[config.mk]
export PLATFORM = ihp-sg13g2
export DESIGN_NAME = spi_master
export DESIGN_NICKNAME = d
export VERILOG_FILES = /design/src/rtl/spi_master.sv
export SDC_FILE = /design/constraint.sdc
export NUM_CORES = 1
export LEC_CHECK = 0
export ABC_AREA = 1
export BUFFER_PORTS_ARGS = -buffer_cell sg13g2_buf_2
export CORE_MARGIN = 20
export CORE_UTILIZATION = 56
export CTS_CLUSTER_SIZE = 8
export DETAILED_ROUTE_END_ITERATION = 8
export PLACE_DENSITY = 0.8
export SLEW_MARGIN = 20
export SYNTH_ARGS = -nofsm -noshare
export SYNTH_HDL_FRONTEND = slang
export SYNTH_SLANG_ARGS = --single-unit
[constraint.sdc]
create_clock -name clk -period 1.25 [get_ports clk]
set_input_delay 0.1875 -clock clk [delete_from_list [all_inputs] [get_ports clk]]
set_output_delay 0.1875 -clock clk [all_outputs]
set_load 0.005 [all_outputs]
[src/rtl/spi_master.sv]
// spi_master: full-duplex SPI master, one DATA_W-bit frame per start request.
// Supports all four CPOL/CPHA modes, a programmable SCLK divider, and a
// guaranteed CS-high gap between frames.
// Optional feature macro: SPI_MASTER_RX_EN
//   defined   - spi_miso is sampled and rx_data returns the received frame
//   undefined - the receive path is not built; rx_data is tied to zero
`timescale 1ns/1ps

module spi_master #(
  parameter int unsigned DATA_W  = 8,   // frame width in bits (>= 2)
  parameter int unsigned CLK_DIV = 16,  // clk cycles per SCLK half-period (>= 1)
  parameter int unsigned CPOL    = 0,   // SCLK idle level
  parameter int unsigned CPHA    = 0,   // 0: sample leading edge, 1: sample trailing edge
  parameter int unsigned CS_GAP  = 2    // clk cycles CS stays high after a frame (>= 1)
) (
  input  logic              clk,
  input  logic              rst,
  input  logic              start,
  input  logic [DATA_W-1:0] tx_data,
  output logic              busy,
  output logic              done,
  output logic [DATA_W-1:0] rx_data,
  output logic              spi_clk,
  output logic              spi_mosi,
  input  logic              spi_miso,
  output logic              spi_cs
);

  localparam int unsigned DIV_W  = $clog2(CLK_DIV + 1);
  localparam int unsigned EDGE_W = $clog2(2 * DATA_W + 1);
  localparam int unsigned GAP_W  = $clog2(CS_GAP + 1);

  localparam logic [DIV_W-1:0]  DIV_LAST   = DIV_W'(CLK_DIV - 1);
  localparam logic [EDGE_W-1:0] EDGE_FINAL = EDGE_W'(2 * DATA_W - 1);
  localparam logic [GAP_W-1:0]  GAP_LAST   = GAP_W'(CS_GAP - 1);
  localparam logic              IDLE_CLK   = 1'(CPOL);
  localparam logic              SAMPLE_PAR = 1'(CPHA);

  typedef enum logic [2:0] {
    S_IDLE,
    S_LEAD,
    S_SHIFT,
    S_TRAIL,
    S_GAP
  } state_e;

  state_e              state_q, state_d;
  logic [DIV_W-1:0]    div_q, div_d;
  logic [EDGE_W-1:0]   edge_q, edge_d;     // number of SCLK edges already produced
  logic [GAP_W-1:0]    gap_q, gap_d;
  logic [DATA_W-1:0]   tx_sh_q, tx_sh_d;
  logic                clk_q, clk_d;
  logic                mosi_q, mosi_d;
  logic                cs_q, cs_d;
  logic                busy_q, busy_d;
  logic                done_q, done_d;

  logic                accept;             // start taken this cycle
  logic                sclk_edge;          // an SCLK edge happens this cycle
  logic                leave_trail;        // frame ends this cycle

  // Next-state logic for the frame sequencer and the transmit path.
  always_comb begin
    // NOTE: every signal written here gets a default first, so no path can
    // leave one unassigned and infer a latch.
    state_d     = state_q;
    div_d       = div_q;
    edge_d      = edge_q;
    gap_d       = gap_q;
    tx_sh_d     = tx_sh_q;
    clk_d       = clk_q;
    mosi_d      = mosi_q;
    cs_d        = cs_q;
    busy_d      = busy_q;
    done_d      = 1'b0;
    accept      = 1'b0;
    sclk_edge   = 1'b0;
    leave_trail = 1'b0;

    unique case (state_q)
      S_IDLE: begin
        if (start) accept = 1'b1;
      end

      // CS setup time; the first SCLK edge fires as LEAD expires.
      S_LEAD: begin
        if (div_q == DIV_LAST) begin
          div_d     = '0;
          sclk_edge = 1'b1;
          state_d   = S_SHIFT;
        end else begin
          div_d = div_q + DIV_W'(1);
        end
      end

      S_SHIFT: begin
        if (div_q == DIV_LAST) begin
          div_d     = '0;
          sclk_edge = 1'b1;
          if (edge_q == EDGE_FINAL) state_d = S_TRAIL;
        end else begin
          div_d = div_q + DIV_W'(1);
        end
      end

      S_TRAIL: begin
        if (div_q == DIV_LAST) begin
          div_d       = '0;
          leave_trail = 1'b1;
          cs_d        = 1'b1;
          done_d      = 1'b1;
          gap_d       = '0;
          state_d     = S_GAP;
        end else begin
          div_d = div_q + DIV_W'(1);
        end
      end

      // CS-high gap; a start seen on its last cycle chains straight into
      // the next frame so back-to-back traffic has no extra bubble.
      S_GAP: begin
        if (gap_q == GAP_LAST) begin
          gap_d = '0;
          if (start) begin
            accept = 1'b1;
          end else begin
            busy_d  = 1'b0;
            state_d = S_IDLE;
          end
        end else begin
          gap_d = gap_q + GAP_W'(1);
        end
      end

      default: state_d = S_IDLE;
    endcase

    if (accept) begin
      state_d = S_LEAD;
      tx_sh_d = tx_data;
      cs_d    = 1'b0;
      busy_d  = 1'b1;
      div_d   = '0;
      edge_d  = '0;
      // Leading-edge samplers need the MSB on the wire before the first edge.
      if (CPHA == 0) mosi_d = tx_data[DATA_W-1];
    end

    if (sclk_edge) begin
      edge_d = edge_q + EDGE_W'(1);
      clk_d  = ~clk_q;
      if (CPHA == 0) begin
        // edge_q odd means this is an even (trailing) edge: shift out next bit,
        // except on the final edge where there is nothing left to send.
        if (edge_q[0] && (edge_q != EDGE_FINAL)) begin
          mosi_d  = tx_sh_q[DATA_W-2];
          tx_sh_d = {tx_sh_q[DATA_W-2:0], 1'b0};
        end
      end else begin
        // edge_q even means this is an odd (leading) edge: drive a bit.
        if (!edge_q[0]) begin
          mosi_d  = tx_sh_q[DATA_W-1];
          tx_sh_d = {tx_sh_q[DATA_W-2:0], 1'b0};
        end
      end
    end
  end

  // State and output registers; reset wins over everything.
  always_ff @(posedge clk) begin
    // NOTE: sequential state uses non-blocking assignments so every flop
    // samples its inputs from before the edge, independent of block order.
    if (rst) begin
      state_q <= S_IDLE;
      div_q   <= '0;
      edge_q  <= '0;
      gap_q   <= '0;
      tx_sh_q <= '0;
      clk_q   <= IDLE_CLK;
      mosi_q  <= 1'b0;
      cs_q    <= 1'b1;
      busy_q  <= 1'b0;
      done_q  <= 1'b0;
    end else begin
      state_q <= state_d;
      div_q   <= div_d;
      edge_q  <= edge_d;
      gap_q   <= gap_d;
      tx_sh_q <= tx_sh_d;
      clk_q   <= clk_d;
      mosi_q  <= mosi_d;
      cs_q    <= cs_d;
      busy_q  <= busy_d;
      done_q  <= done_d;
    end
  end

`ifdef SPI_MASTER_RX_EN
  logic [DATA_W-1:0] rx_sh_q, rx_sh_d;
  logic [DATA_W-1:0] rx_data_q, rx_data_d;

  // Receive shifter: samples on odd edges for CPHA=0, even edges for CPHA=1,
  // first bit ends up in the MSB; result is published as the frame ends.
  always_comb begin
    rx_sh_d   = rx_sh_q;
    rx_data_d = rx_data_q;
    if (sclk_edge && (edge_q[0] == SAMPLE_PAR)) begin
      rx_sh_d = {rx_sh_q[DATA_W-2:0], spi_miso};
    end
    if (leave_trail) rx_data_d = rx_sh_q;
  end

  // Receive registers.
  always_ff @(posedge clk) begin
    // NOTE: the receive shifter is reset along with everything else; it is
    // fully overwritten each frame, but a known value keeps rx_data clean.
    if (rst) begin
      rx_sh_q   <= '0;
      rx_data_q <= '0;
    end else begin
      rx_sh_q   <= rx_sh_d;
      rx_data_q <= rx_data_d;
    end
  end

  assign rx_data = rx_data_q;
`else
  // Receive path not built: spi_miso is deliberately left unconnected.
  logic unused_miso;
  logic unused_par;
  assign unused_miso = spi_miso;
  assign unused_par  = SAMPLE_PAR;
  assign rx_data     = '0;
`endif

  assign spi_clk  = clk_q;
  assign spi_mosi = mosi_q;
  assign spi_cs   = cs_q;
  assign busy     = busy_q;
  assign done     = done_q;

endmodule

======== After elaboration in Yosys (flattened, before gate mapping) ========
Index checks and enable logic that the tools add are counted.
storage, ports and cells
  register bits ........................... 28
  input bits .............................. 12
  logic and storage cells ................. 88
cells by class
  add/sub/neg operators ................... 3
  equal/unequal tests ..................... 22
  muxes and demuxes ....................... 32
  bitwise operators ....................... 3
  reduce and logical (&&, ||, !) cells .... 17
operator list
  cell                                                    count
  two-way mux 8 bit                                       3
  two-way mux 3 bit                                       6
  inequality test 3 bit (second input constant)           6
  two-way mux 1 bit                                       15
  two-way mux 5 bit                                       3
  one-hot mux 3 bit (5 select lines)                      1
  inequality test 2 bit (second input constant)           7
  AND reduction 7 bit                                     2
  nonzero test 2 bit                                      6
  adder 5 x 1 -> 5 bit (second input constant)            2
  == test 5 x 4 -> 1 bit (second input constant)          2
  == test 3 x 2 -> 1 bit (second input constant)          2
  OR reduction 2 bit                                      3
  inequality test 5 x 4 -> 1 bit (second input constant)  1
  two-way mux 2 bit                                       2
  one-hot mux 2 bit (2 select lines)                      1
  AND reduction 2 bit                                     2
  == test 3 x 1 -> 1 bit (second input constant)          1
  == test 3 bit (second input constant)                   1
  logical NOT 3 bit                                       1
  inverter 1 bit                                          3
  AND reduction 3 bit                                     1
  OR reduction 3 bit                                      1
  adder 2 x 1 -> 2 bit (second input constant)            1
  4 further kinds                                         4

======== Logic depth before layout (Yosys ltp) ========
  depth after elaboration ................. 6
  mapped depth ............................ 9
  mapped depth without buffers ............ 9

======== Worst setup path before layout ========
No wires, ideal clock.
  path kind ............................... register to register
  start ................................... register div_q[2]
  end ..................................... register tx_sh_q[1]
  library setup time ...................... 0.126 ns
  data arrival time ....................... 0.799 ns
  data required time ...................... 1.124 ns
  slack ................................... 0.325 ns
  cell stages (with the launch flop) ...... 8
  buffers on the path ..................... 0
  clock period less this slack ............ 0.925 ns
  path through ............................ dfrbpq_1 -> nand3_1 -> nor2_2 -> inv_2 -> nor2_2 -> nand2_2 -> nand3_1 -> a21oi_1
between the ends
  cells in the longest elaborated chain, start to end .. 4
RTL lines
  item                             line    text
  start: declaration               48      logic [DIV_W-1:0] div_q, div_d;
  start signal: assignment         186     div_q <= div_d;
  == test 5 x 4 -> 1 bit           87, 97
  two-way mux 1 bit (2 in series)  -
  two-way mux 8 bit                149     if (sclk_edge) begin
  end signal: assignment           189     tx_sh_q <= tx_sh_d;
  end: declaration                 51      logic [DATA_W-1:0] tx_sh_q, tx_sh_d;
No other way between the ends.
A chain may end at the register's enable or synchronous reset.

======== Final worst setup path ========
  start ................................... register state_q[1]
  end ..................................... register tx_sh_q[6]
between the ends
  cells in the longest elaborated chain, start to end .. 5
  elaborated cells on any way between the ends .. 10
RTL lines
  item                                                       line  text
  start: declaration                                         47    state_e state_q, state_d;
  start signal: assignment                                   185   state_q <= state_d;
  == test 3 bit / logical NOT 3 bit (equally long branches)  80    unique case (state_q)
  one-hot mux 1 bit (2 select lines)                         80
  two-way mux 8 bit                                          138   if (accept) begin
  two-way mux 8 bit                                          155   if (edge_q[0] && (edge_q != EDGE_FINAL)) begin
  two-way mux 8 bit (*)                                      149
Every way passes the cells marked *; elsewhere a longest branch is shown, timed or not.

==> impl_metrics.env <==
export IMPL_status="completed"
export IMPL_htree_levels=2
export IMPL_wl_per_cell_um=18.33
export IMPL_post_place_ws_ps=152.8
export IMPL_tritoncts="done"
export IMPL_nNetsFinal=249
export IMPL_fmax_mhz=887.9
export IMPL_holdWs_ps=153.2
export IMPL_cp_num_buf_inv=2
export IMPL_cts_setup_buffers=0
export IMPL_grt_max_degree=9
export IMPL_holdPathStages=2
export IMPL_cp_top_family="simple AND/OR/NAND/NOR gates"
export IMPL_hold_viol=0
export IMPL_min_from="rst"
export IMPL_coreArea_um2=4411
export IMPL_slowest_delay_ps=230
export IMPL_start_util_pct=60.55
export IMPL_crit_chain="nor2_2 > nor2_2 > nand2_2 > inv_1 > nand2_2 > buf_1 > nor3_1 > nor2b_1 > a21oi_1"
export IMPL_cts_sink_count=27
export IMPL_r2r_slack_ps=120
export IMPL_clock_skew_ps=6.183
export IMPL_pwr_share_clk_pct=14.9
export IMPL_via_count=1222
export IMPL_worstRegToRegCells=9
export IMPL_n_antenna_cell=0
export IMPL_tightestPinTransition_ps=205.6
export IMPL_path_depth=9
export IMPL_synth_area_um2=2671
export IMPL_die_area_um2=11890
export IMPL_r2r_start="state_q[1]$_SDFFE_PP0P_"
export IMPL_reg2reg_to="tx_sh_q[6]$_SDFF_PP0_"
export IMPL_firstDrtPassIters=4
export IMPL_avgViaCountPerCell=5.178
export IMPL_cp_startpoint="state_q[1]$_SDFFE_PP0P_"
export IMPL_yosysWarnings=1
export IMPL_dr_first_iter_drc_count=32
export IMPL_root_buffer="buf_2"
export IMPL_setup_slack_ps=123.8
export IMPL_die_w_um=109.1
export IMPL_fanout_violations=0
export IMPL_utilization_pct=68.98
export IMPL_synth_area_per_cell_um2=14.28
export IMPL_grtUsageTotal_pct=5.241
export IMPL_regArea_um2=1323
export IMPL_grt_pass1_vias=1203
export IMPL_ys_ff_latch=27
export IMPL_seq_area_frac_synth_pct=49.52
export IMPL_antenna_found_initial=0
export IMPL_min_path_type="in -> reg"
export IMPL_place_congestion=0.5076
export IMPL_setup_violations_final=0
export IMPL_period_share_pct=90.10
export IMPL_p_sw_uw=327.5
export IMPL_wirelength_um=4325
export IMPL_std_cell_rows=17
export IMPL_cts_hold_buf=0
export IMPL_cts_inserted_buffers=5
export IMPL_multi_input_area_um2=1085
export IMPL_powerDensity_nw_per_um2=560.9
export IMPL_area_delta_synth_final_pct=13.93
export IMPL_slew_headroom_pct=91.80
export IMPL_report_final_slew_viol_count=0
export IMPL_post_cts_resized=0
export IMPL_ys_types=23
export IMPL_port_buffers=15
export IMPL_drive_gt1_share_pct=14.83
export IMPL_nFillCells=248
export IMPL_ant_nets=0
export IMPL_grt_remaining_overflow=0
export IMPL_routedLengthmetal2_um=2282
export IMPL_post_route_drc_count=0
export IMPL_path_clk_slew_ps=80
export IMPL_max_cap_violations=0
export IMPL_seq_power_share_pct=72.5
export IMPL_p_sw_share_pct=19.19
export IMPL_p_leak_uw=0.09049
export IMPL_grt_pass1_wl_um=6991
export IMPL_fp_dieH_um=109.1
export IMPL_wl_metal4_um=116
export IMPL_metal3WireLength_um=1925
export IMPL_cp_required_ps=1340
export IMPL_taps=0
export IMPL_tns_ps=0
export IMPL_synthCells=187
export IMPL_worstSetupPathType="reg -> reg"
export IMPL_clock_latency_ps=210
export IMPL_p_comb_share_pct=12.5
export IMPL_endpoint_kind="register"
export IMPL_power_internal_uw=1379
export IMPL_ir_drop_mv=3.484
export IMPL_num_io_pins=25
export IMPL_fin_crit_ps=1126
export IMPL_hpwl_um=3447
export IMPL_clockBufferDepth=2
export IMPL_arrival_ps=1210
export IMPL_min_to="tx_sh_q[3]$_SDFF_PP0_"
export IMPL_path_max_fanout=5
export IMPL_cpMaxStageDelayCell="dfrbpq_1"
export IMPL_cp_start_kind="register"
synthesized netlist by cell type:
master	count	area, um2
nor2b_2	1	12.70
nor4_1	1	10.89
tiehi	1	7.258
buf_8	1	23.59
buf_4	1	14.52
nor2b_1	10	90.72
inv_4	1	10.89
inv_2	3	21.77
and3_1	2	25.40
nor2_1	14	101.6
tielo	1	7.258
nand3_1	13	117.9
inv_1	19	103.4
buf_1	9	65.32
nand2_2	5	54.43
nor3_1	11	99.79
dfrbpq_1	27	1323
nor2_2	4	43.55
buf_2	1	9.072
xnor2_1	2	29.03
o21ai_1	10	90.72
a21oi_1	25	226.8
nand2_1	25	181.4
per-stage QoR:
stage / power [uW] / cell area, um2 / instances
after floorplan: 1424 / 2910 / 220
after global placement: 1466 / 2970 / 228
after detailed placement: 1474 / 2970 / 228
after CTS: 1716 / 3021 / 234
after global routing: 1775 / 3043 / 236
final: 1707 / 3043 / 236
worst max path at each step:
stage | to | slack (ps)
2_1_floorplan | tx_sh_q[1]$_SDFF_PP0_ | 320
3_3_place_gp | tx_sh_q[3]$_SDFF_PP0_ | 190
3_5_place_dp | edge_q[3]$_SDFFE_PP0P_ | 150
4_1_cts | edge_q[3]$_SDFFE_PP0P_ | 120
5_1_grt | tx_sh_q[6]$_SDFF_PP0_ | -3
6_report | tx_sh_q[6]$_SDFF_PP0_ | 120
area by class of cell:
type                            instances  share of cell area, %
Clock inverter                          1                 0.1789
Sequential cell                        27                  43.47
Inverter                               23                  4.472
Tie cell                               35                  8.348
Multi-Input combinational cell        123                  35.66
Clock buffer                            5                  1.491
Timing Repair Buffer                   22                  6.380
power groups by stage:
stage | Sequential (uW) | Combinational, uW | Clock, uW
floorplan | 1260 | 166 | 0
global placement | 1260 | 205 | 0
detailed placement | 1260 | 211 | 0
CTS | 1240 | 212 | 267
global route | 1240 | 244 | 294
finish | 1240 | 214 | 255
routing by layer:
metal	track usage [%]	vias to the layer above	share of wire, %
Metal1	-	678	-
Metal2	13.12	520	53
Metal5	0	-	0
Metal4	0	0	2.7
Metal3	8.418	24	45
placed cells by master (no fill, tap or decap), types with 11 or more instances in the layout:
cell type	netlist	routed
a21oi_1	25	25
buf_2	1	20
dfrbpq_1	27	27
inv_1	19	20
nand2_1	25	25
nand3_1	13	13
nor2_1	14	14
nor3_1	11	11
tiehi	1	27
worst reg2reg max path, stage by stage, from the launching register on:
cell	delay (ps)
dfrbpq_1	230
nor2_2	80
nor2_2	120
nand2_2	80
inv_1	70
nand2_2	100
buf_1	110
nor3_1	100
nor2b_1	60
a21oi_1	70
logic make-up (layout without fill, tap and decap cells):
kind of cell / Yosys count / count (layout) / synth area share [%]
AOI/OAI and AO/OA: 35 / 35 / 11.89
xor gates and xnor gates: 2 / 2 / 1.087
buffers and inverters: 35 / 51 / 9.307
DFF: 27 / 27 / 49.52
other: 2 / 35 / 0.5435
and+or+nand+nor: 86 / 86 / 27.65
registers in the layout, indices dropped and copies added, names as in the netlist:
register,cells
gap_q,2
tx_sh_q,7
busy,1
spi_cs,1
state_q,3
done,1
edge_q,5
div_q,5
spi_mosi,1
spi_clk,1
No activity file was read; power rests on OpenSTA's default activity.
